`src/rtl/l2cache_responder.sv`:
```
// l2cache_responder
//
// Responder end of the arbiter-to-L2 request/response interface. Services
// single-line read/write requests from a direct-mapped, write-back line store.
// A miss fetches the line from physical memory; a dirty miss first writes the
// victim line back. After a miss is filled the FSM returns to TAG_CHECK, which
// then hits and completes the request like any other hit.
//
// Ports:
//   clk, rst                      clock and synchronous active-high reset
//   arbiter_l2cache_read/write    request strobes, held until resp
//   arbiter_l2cache_address       line address (bits [4:0] ignored)
//   arbiter_l2cache_wdata         full-line write data
//   l2cache_arbiter_rdata         read data, valid only in the resp cycle
//   l2cache_arbiter_resp          single-cycle completion pulse
//   pmem_read/pmem_write          line fetch / writeback request, held until pmem_resp
//   pmem_address, pmem_wdata      line-aligned pmem address and victim data
//   pmem_rdata, pmem_resp         fetched line and pmem completion pulse
//
// Optional feature: define L2_PERF_CNT_EN to add the saturating 32-bit
// hit_count / miss_count outputs. Without it those ports and counters are absent.

module l2cache_responder #(
  parameter int S_INDEX = 3,
  parameter int LINE_W  = 256
) (
  input  logic              clk,
  input  logic              rst,
  input  logic              arbiter_l2cache_read,
  input  logic              arbiter_l2cache_write,
  input  logic [31:0]       arbiter_l2cache_address,
  input  logic [LINE_W-1:0] arbiter_l2cache_wdata,
  output logic [LINE_W-1:0] l2cache_arbiter_rdata,
  output logic              l2cache_arbiter_resp,
  output logic              pmem_read,
  output logic              pmem_write,
  output logic [31:0]       pmem_address,
  output logic [LINE_W-1:0] pmem_wdata,
  input  logic [LINE_W-1:0] pmem_rdata,
  input  logic              pmem_resp
`ifdef L2_PERF_CNT_EN
  ,
  output logic [31:0]       hit_count,
  output logic [31:0]       miss_count
`endif
);

  localparam int SETS  = 1 << S_INDEX;
  localparam int TAG_W = 27 - S_INDEX;

  typedef enum logic [1:0] {
    IDLE,
    TAG_CHECK,
    WRITEBACK,
    FILL
  } state_e;

  state_e              state_q, state_d;
  logic [SETS-1:0]     valid_q, valid_d;
  logic [SETS-1:0]     dirty_q, dirty_d;
  logic [TAG_W-1:0]    tag_q  [SETS];
  logic [TAG_W-1:0]    tag_d  [SETS];
  logic [LINE_W-1:0]   line_q [SETS];
  logic [LINE_W-1:0]   line_d [SETS];

  logic [S_INDEX-1:0]  req_idx;
  logic [TAG_W-1:0]    req_tag;
  logic                req_valid;
  logic                req_is_write;
  logic                hit;
  logic                unused_offset;

  // Requests are held stable until resp, so the live address/data inputs are
  // used directly instead of being captured into a request register.
  assign req_idx       = arbiter_l2cache_address[5 +: S_INDEX];
  assign req_tag       = arbiter_l2cache_address[31 -: TAG_W];
  assign req_valid     = arbiter_l2cache_read | arbiter_l2cache_write;
  // Read and write asserted together is treated as a write.
  assign req_is_write  = arbiter_l2cache_write;
  assign hit           = valid_q[req_idx] && (tag_q[req_idx] == req_tag);
  assign unused_offset = ^arbiter_l2cache_address[4:0];

  // Next-state, array-update and output logic. pmem outputs depend only on
  // the current state (plus the held request address), so they are stable for
  // the whole pmem transaction. resp is suppressed under reset so an aborted
  // request never completes.
  always_comb begin
    state_d               = state_q;
    valid_d               = valid_q;
    dirty_d               = dirty_q;
    tag_d                 = tag_q;
    line_d                = line_q;
    l2cache_arbiter_resp  = 1'b0;
    l2cache_arbiter_rdata = '0;
    pmem_read             = 1'b0;
    pmem_write            = 1'b0;
    pmem_address          = '0;
    pmem_wdata            = '0;

    case (state_q)
      IDLE: begin
        if (req_valid) begin
          state_d = TAG_CHECK;
        end
      end

      TAG_CHECK: begin
        if (hit) begin
          l2cache_arbiter_resp = !rst;
          state_d              = IDLE;
          if (req_is_write) begin
            line_d[req_idx]  = arbiter_l2cache_wdata;
            dirty_d[req_idx] = 1'b1;
          end else begin
            l2cache_arbiter_rdata = line_q[req_idx];
          end
        end else if (valid_q[req_idx] && dirty_q[req_idx]) begin
          state_d = WRITEBACK;
        end else begin
          state_d = FILL;
        end
      end

      WRITEBACK: begin
        pmem_write   = 1'b1;
        pmem_address = {tag_q[req_idx], req_idx, 5'b0};
        pmem_wdata   = line_q[req_idx];
        if (pmem_resp) begin
          dirty_d[req_idx] = 1'b0;
          state_d          = FILL;
        end
      end

      FILL: begin
        pmem_read    = 1'b1;
        pmem_address = {arbiter_l2cache_address[31:5], 5'b0};
        if (pmem_resp) begin
          line_d[req_idx]  = pmem_rdata;
          tag_d[req_idx]   = req_tag;
          valid_d[req_idx] = 1'b1;
          dirty_d[req_idx] = 1'b0;
          state_d          = TAG_CHECK;
        end
      end

      default: begin
        state_d = IDLE;
      end
    endcase
  end

  // Control state and per-set valid/dirty bits; reset invalidates every line.
  always_ff @(posedge clk) begin
    if (rst) begin
      state_q <= IDLE;
      valid_q <= '0;
      dirty_q <= '0;
    end else begin
      state_q <= state_d;
      valid_q <= valid_d;
      dirty_q <= dirty_d;
    end
  end

  // Tag and data storage carry no reset; their contents are meaningless
  // until the matching valid bit is set by a fill.
  always_ff @(posedge clk) begin
    tag_q  <= tag_d;
    line_q <= line_d;
  end

`ifdef L2_PERF_CNT_EN
  logic        revisit_q, revisit_d;
  logic [31:0] hit_count_q, hit_count_d;
  logic [31:0] miss_count_q, miss_count_d;

  // revisit marks the TAG_CHECK that follows a fill, so each request is
  // classified exactly once, on its first lookup. Counters saturate.
  always_comb begin
    revisit_d    = revisit_q;
    hit_count_d  = hit_count_q;
    miss_count_d = miss_count_q;

    if (state_q == IDLE) begin
      revisit_d = 1'b0;
    end else if (state_q == FILL && pmem_resp) begin
      revisit_d = 1'b1;
    end

    if (state_q == TAG_CHECK && !revisit_q) begin
      if (hit) begin
        if (hit_count_q != 32'hFFFF_FFFF) begin
          hit_count_d = hit_count_q + 32'd1;
        end
      end else begin
        if (miss_count_q != 32'hFFFF_FFFF) begin
          miss_count_d = miss_count_q + 32'd1;
        end
      end
    end
  end

  // Counter registers.
  always_ff @(posedge clk) begin
    if (rst) begin
      revisit_q    <= 1'b0;
      hit_count_q  <= '0;
      miss_count_q <= '0;
    end else begin
      revisit_q    <= revisit_d;
      hit_count_q  <= hit_count_d;
      miss_count_q <= miss_count_d;
    end
  end

  assign hit_count  = hit_count_q;
  assign miss_count = miss_count_q;
`endif

endmodule
```
`config.mk`:
```
export PLATFORM = asap7
export DESIGN_NAME = l2cache_responder
export DESIGN_NICKNAME = d
export VERILOG_FILES = /design/src/rtl/l2cache_responder.sv
export SDC_FILE = /design/constraint.sdc
export NUM_CORES = 2
export LEC_CHECK = 0
export BUFFER_PORTS_ARGS = -buffer_cell BUFx2_ASAP7_75t_R
export CAP_MARGIN = 5
export CELL_PAD_IN_SITES_DETAIL_PLACEMENT = 1
export CELL_PAD_IN_SITES_GLOBAL_PLACEMENT = 2
export CORE_ASPECT_RATIO = 1.4
export CORE_MARGIN = 1.5
export CORE_UTILIZATION = 45
export CORNER = TC
export CTS_CLUSTER_DIAMETER = 15
export CTS_CLUSTER_SIZE = 8
export DETAILED_ROUTE_END_ITERATION = 8
export PLACE_DENSITY_LB_ADDON = 0.25
export SLEW_MARGIN = 25
export SYNTH_ARGS = -nofsm -noshare
export SYNTH_HDL_FRONTEND = slang
export SYNTH_SLANG_ARGS = --single-unit
```
`constraint.sdc`:
```
# times in ps, capacitances in fF
create_clock -name clk -period 1110 [get_ports clk]
set_clock_uncertainty 10 [all_clocks]
set_input_delay 55.5 -clock clk [delete_from_list [all_inputs] [get_ports clk]]
set_output_delay 55.5 -clock clk [all_outputs]
set_load 1 [all_outputs]
```
## Word-level counts from Yosys, hierarchy flattened

Cells that the tools add are included.

- Flip-flop bits (word level): 2258
- Input port bits: 549

- Muxes and demuxes: 42
- Equal/unequal tests: 10
- Order comparisons: 4
- Bitwise operators: 6
- Reductions and logical operators: 13

Operators with widths:

| cell | number |
|---|---|
| 2-to-1 mux 2048 bit | 3 |
| bitwise mux 2048 bit | 2 |
| one-hot mux 2048 bit (2 select lines) | 1 |
| 2-to-1 mux 256 bit | 7 |
| binary-select mux 256 bit (select 3 bit) | 1 |
| demux 256 bit (select 3 bit) | 1 |
| bitwise mux 192 bit | 1 |
| binary-select mux 24 bit (select 3 bit) | 1 |
| demux 24 bit (select 3 bit) | 1 |
| 2-to-1 mux 24 bit | 3 |
| one-hot mux 32 bit (2 select lines) | 1 |
| equality test 24 bit | 1 |
| 2-to-1 mux 8 bit | 3 |
| OR 8 bit | 2 |
| one-hot mux 8 bit (2 select lines) | 1 |
| != test 2 bit, second input constant | 5 |
| AND 8 bit | 1 |
| 2-to-1 mux 1 bit | 8 |
| 2-to-1 mux 2 bit | 4 |
| inverter 8 bit | 1 |
| one-hot mux 2 bit (4 select lines) | 1 |
| AND reduction 4 bit | 2 |
| binary-select mux 1 bit (select 3 bit) | 2 |
| equality test 2 bit, second input constant | 2 |
| other kinds (16) | 20 |

## Logic depth before layout (Yosys ltp)

- Word-level depth: 9
- Gate-level depth with buffers: 15
- Gate-level depth less buffers: 9

## Least setup slack after synthesis

No wires, ideal clock.

- Kind: input -> register
- Start point: input arbiter_l2cache_address[5]
- End point: register line_q[102] (netlist bit)
- Arrival: 477.4 ps
- Data required time: 1078.5 ps
- Stages on the path: 14
- Path slack: 601.1 ps
- Library setup time: 21.5 ps
- Cells stage by stage: BUFx6f -> BUFx4f -> BUFx2 -> OA211x2 -> AOI211x1 -> XNOR2x2 -> OR5x1 -> OR5x1 -> BUFx3 -> AO21x1 -> BUFx3 -> BUFx3 -> BUFx4f -> AOI22x1

- Cells in the longest elaborated chain, start to end: 9

RTL lines:

| what | RTL line | RTL |
|---|---|---|
| start, declared | 31 | `input logic [31:0] arbiter_l2cache_address,` |
| inverter 3 -> 4 bit (not written as such) | 80, 112, 138 |  |
| >= comparator 4 bit (not written as such) / < comparator 4 x 1 -> 1 bit (equally long branches) | 112, 138 |  |
| logical AND 1 bit (not written as such) | 112, 138 |  |
| 2-to-1 mux 256 bit (not written as such) | 112, 138 |  |
| demux 256 bit (select 3 bit) | 112, 138 |  |
| bitwise mux 2048 bit | 112 | `line_d[req_idx] = arbiter_l2cache_wdata;` |
| 2-to-1 mux 2048 bit | 111 | `if (req_is_write) begin` |
| 2-to-1 mux 2048 bit | 108 | `if (hit) begin` |
| one-hot mux 2048 bit (2 select lines) | 100 | `case (state_q)` |
| end signal, assigned | 169 | `line_q <= line_d;` |
| end, declared | 63 | `logic [LINE_W-1:0] line_q [SETS];` |

Parallel ways exist; a longest one is shown, timed or not. The select of a mux whose other input is x is not followed.
A chain may end at the register's enable or synchronous reset.

## Worst setup path after layout

- Start point: input arbiter_l2cache_address[5]
- End point: output l2cache_arbiter_rdata[39]

- Cells in the longest elaborated chain, start to end: 8

RTL lines:

| what | RTL line | RTL |
|---|---|---|
| inverter 3 -> 4 bit (not written as such) | 80, 115 |  |
| binary-select mux 24 bit (select 3 bit) | 80 | `assign hit = valid_q[req_idx] && (tag_q[req_idx] == req_tag);` |
| 2-to-1 mux 24 bit (not written as such) (2 in a row) | 80 |  |
| equality test 24 bit | 80 |  |
| logical AND 1 bit | 80 |  |
| 2-to-1 mux 256 bit (*) | 108 |  |
| 2-to-1 mux 256 bit (*) | 100 |  |
| end, declared | 33 | `output logic [LINE_W-1:0] l2cache_arbiter_rdata,` |

Mark *: on every way between the ends. The rest lies on a longest branch, timed or not. The select of a mux whose other input is x is not followed.

==> flow_metrics.env <==
export IMPL_r2r_start="tag_q[145]$_DFFE_PP_"
export IMPL_yosys_top_cells_count="2258 x DFFHQNx1, 2224 x NOR2x1, 2050 x AOI22x1"
export IMPL_powerDensity_nw_per_um2=5450
export IMPL_area_growth_synth_to_final_pct=17.8
export IMPL_wl_m3_um=26000
export IMPL_grt_max_degree=93
export IMPL_io_pins=1096
export IMPL_synth_flop_cell="DFFHQNx1"
export IMPL_grt_pass1_wl_um=73600
export IMPL_dr_pass1_iters=7
export IMPL_p_sw_share_pct=26.5
export IMPL_io_buffer_count=1085
export IMPL_start_util_pct=45.1
export IMPL_wl_m2_um=19000
export IMPL_worst_r2r_setup_slack_ps=408
export IMPL_hold_path_end="line_q[114]$_DFFE_PP_"
export IMPL_final_max_slew_viol_count=12
export IMPL_pwr_share_seq_pct=44.2
export IMPL_total_power_mw=10.4
export IMPL_hold_buffers=1664
export IMPL_numCtsBuffers=324
export IMPL_hold_viol_final=0
export IMPL_grt_pass1_vias=117234
export IMPL_violations="max-slew violations"
export IMPL_synth_area_leader_cell="DFFHQNx1"
export IMPL_wl_per_cell_um=3.69
export IMPL_insertion_delay_ps=134
export IMPL_cap_violations=0
export IMPL_grt_overflow_total=0
export IMPL_crit_type="in -> out"
export IMPL_ir_drop_mv=2.47
export IMPL_r2r_cells=13
export IMPL_period_share_pct=86.6
export IMPL_drt_iter0_drc=2044
export IMPL_gp_congestion=0.575
export IMPL_hold_class="in -> reg"
export IMPL_cts_tree="built"
export IMPL_tns_ps=0
export IMPL_end_kind="output pin"
export IMPL_synthTopCellsByArea="DFFHQNx1 41%, AOI22x1 19%, NOR2x1 12%, OAI22x1 9.3%, AND2x2 4.7%"
export IMPL_p_switching_mw=2.75
export IMPL_rows=262
export IMPL_comb_power_share_pct=17.5
export IMPL_htreeDepth=5
export IMPL_cts_resized=0
export IMPL_post_synth_top_count_cell="DFFHQNx1"
export IMPL_power_internal_mw=7.61
export IMPL_syn_inst=11008
export IMPL_cp_max_fo=68
export IMPL_async_reset_ff_share_pct=0
export IMPL_place_hpwl_um=29700
export IMPL_nFillCells=22153
export IMPL_via_count=123320
export IMPL_fmax_ghz=1.04
export IMPL_synth_top_area_share_pct=40.8
export IMPL_fp_coreArea_um2=3580
export IMPL_critical_path_required_ps=1045
export IMPL_grt_usage_pct=14.9
export IMPL_synth_seq_area_share_pct=40.8
export IMPL_synth_cell_area_um2=1610
export IMPL_start_kind="primary input"
export IMPL_post_cts_setup_buffers=0
export IMPL_setup_violations_final=0
export IMPL_avgSynthCellArea_um2=0.147
export IMPL_period_needed_ps=961
export IMPL_cts_root_buf="BUFx16f"
export IMPL_diodes=0
export IMPL_clockBufferDepth=4
export IMPL_power_frac_clock_pct=38.3
export IMPL_dieArea_um2=3960
export IMPL_routed_wl_um=51000
export IMPL_clk_pin_slew_worst_paths_ps=11
export IMPL_die_h_um=73.9
export IMPL_status="finished with violations"
export IMPL_cp_data_arrival_time_ps=896
export IMPL_rr_endpoint="line_q[1569]$_DFFE_PP_"
export IMPL_yosysWarnings=1
export IMPL_whs_path_depth=6
export IMPL_rsz0062_at_grt="no"
export IMPL_ys_ff_latch=2258
export IMPL_p_leak_nw=1760
export IMPL_ant_nets=0
export IMPL_m4_wirelength_um=4680
export IMPL_fin_nets=13564
export IMPL_die_w_um=53.6
export IMPL_slew_headroom_pct=-3.08
export IMPL_worst_pin_slew_ps=330
export IMPL_route_detailed_drc=0
export IMPL_drt_vias_per_instance=8.93
export IMPL_final_layout_size_suffix_gt1_share_pct=33.9
export IMPL_clock_sinks=2258
export IMPL_synth_cell_types=40
export IMPL_hold_path_startpoint="arbiter_l2cache_wdata[114]"
-- sequential cells by signal, indices dropped and copies added (netlist names) --
signal / count
valid_q: 8
line_q: 2048
state_q: 2
tag_q: 192
dirty_q: 8
-- stage by stage --
stage | setup WS [ps] | area (um2) | cells | utilization, % | hold slack, ps
after floorplan | 601 | 1610 | 11012 | - | 43.1
after global placement | 190 | 1630 | 11785 | 45.4 | 44.3
after detailed placement | 175 | 1630 | 11788 | 45.5 | 44.8
after CTS | 174 | 1890 | 13792 | 52.9 | 0.00210
after global routing | 142 | 1900 | 13817 | 53.1 | 17.1
final | 149 | 1900 | 13817 | 53.1 | 23.1
-- metal layers --
layer	global-route usage, %	up-vias	part of all wire, %
M2	33.8	71552	37
M4	3.24	1152	9.2
M1	-	43099	-
M3	32.2	7517	51
M7	0	-	0
M5	2.53	0	2.6
M6	0	0	0
-- power by group through the flow --
| stage | Sequential, mW | Clock (mW) | Combinational (mW) |
|---|---|---|---|
| 2_1_floorplan | 4.56 | 0 | 1.44 |
| 3_3_place_gp | 4.60 | 0 | 1.60 |
| 3_5_place_dp | 4.63 | 0 | 1.64 |
| 4_1_cts | 4.57 | 3.98 | 1.79 |
| 5_1_grt | 4.62 | 4.08 | 1.90 |
| 6_report | 4.57 | 3.97 | 1.81 |
-- how the worst max path moves through the flow --
stage | start | to | slack [ps]
floorplan | arbiter_l2cache_address[5] | line_q[102]$_DFFE_PP_ | 601
CTS | arbiter_l2cache_address[5] | l2cache_arbiter_rdata[39] | 174
global placement | arbiter_l2cache_address[5] | l2cache_arbiter_rdata[39] | 190
finish | arbiter_l2cache_address[5] | l2cache_arbiter_rdata[39] | 149
global route | arbiter_l2cache_address[5] | l2cache_arbiter_rdata[39] | 142
detailed placement | arbiter_l2cache_address[5] | l2cache_arbiter_rdata[39] | 175
-- critical path, stage by stage --
cell and delay (ps):
BUFx4 43, INVx2 120, BUFx3 71, NAND2x1 14, AO32x1 35, AOI211x1 22, XNOR2x2 45, OR4x1 41
NOR3x1 27, AND4x1 78, BUFx3 60, BUFx6f 44, BUFx24 40, AND2x2 42, BUFx2 20
-- cell families (layout without fill, tap and decap cells) --
| logic type | Yosys count | count (layout) | share of synthesized area (%) |
|---|---|---|---|
| flip-flops | 2258 | 2258 | 40.8 |
| XOR/XNOR | 13 | 13 | 0.129 |
| AO/OA/AOI/OAI | 3739 | 3739 | 31.7 |
| other | 1 | 5 | 0.00271 |
| AND/OR/NAND/NOR | 3514 | 3514 | 19.3 |
| buffers and inverters | 1483 | 3500 | 8.05 |
-- layout by cell type (no fill, tap or decap), types with 4 or more instances in the layout --
| cell type | instances |
|---|---|
| AND2x2 | 870 |
| AND3x1 | 4 |
| AND4x1 | 7 |
| AO21x1 | 502 |
| AO21x2 | 8 |
| AO22x1 | 20 |
| AO32x1 | 8 |
| AOI211x1 | 9 |
| AOI21x1 | 16 |
| AOI22x1 | 2050 |
| BUFx10 | 30 |
| BUFx16f | 41 |
| BUFx2 | 2748 |
| BUFx24 | 314 |
| BUFx3 | 180 |
| BUFx6f | 89 |
| CKINVDCx12 | 5 |
| DFFHQNx1 | 2258 |
| INVx1 | 79 |
| NAND2x1 | 74 |
| NOR2x1 | 2224 |
| NOR3x1 | 8 |
| OA211x2 | 39 |
| OA21x2 | 32 |
| OA22x2 | 4 |
| OAI21x1 | 11 |
| OAI22x1 | 1030 |
| OR2x2 | 23 |
| OR3x1 | 31 |
| OR4x1 | 266 |
| OR5x1 | 5 |
| TIELOx1 | 5 |
| XNOR2x2 | 9 |
| XOR2x2 | 4 |
-- cell type report --
class                   count  area [um2]  share of cell area [%]
clock buffers             330         140                    7.39
clock inverters            10        3.16                   0.166
inverters                  83        3.72                   0.196
multi-input cells        7266         826                    43.5
flip-flops and latches   2258         658                    34.6
well taps                 788        23.0                    1.21
tie cells                   5       0.219                  0.0115
repair buffers           3077         246                    13.0
Note: power is estimated with default switching activity, not from simulation.
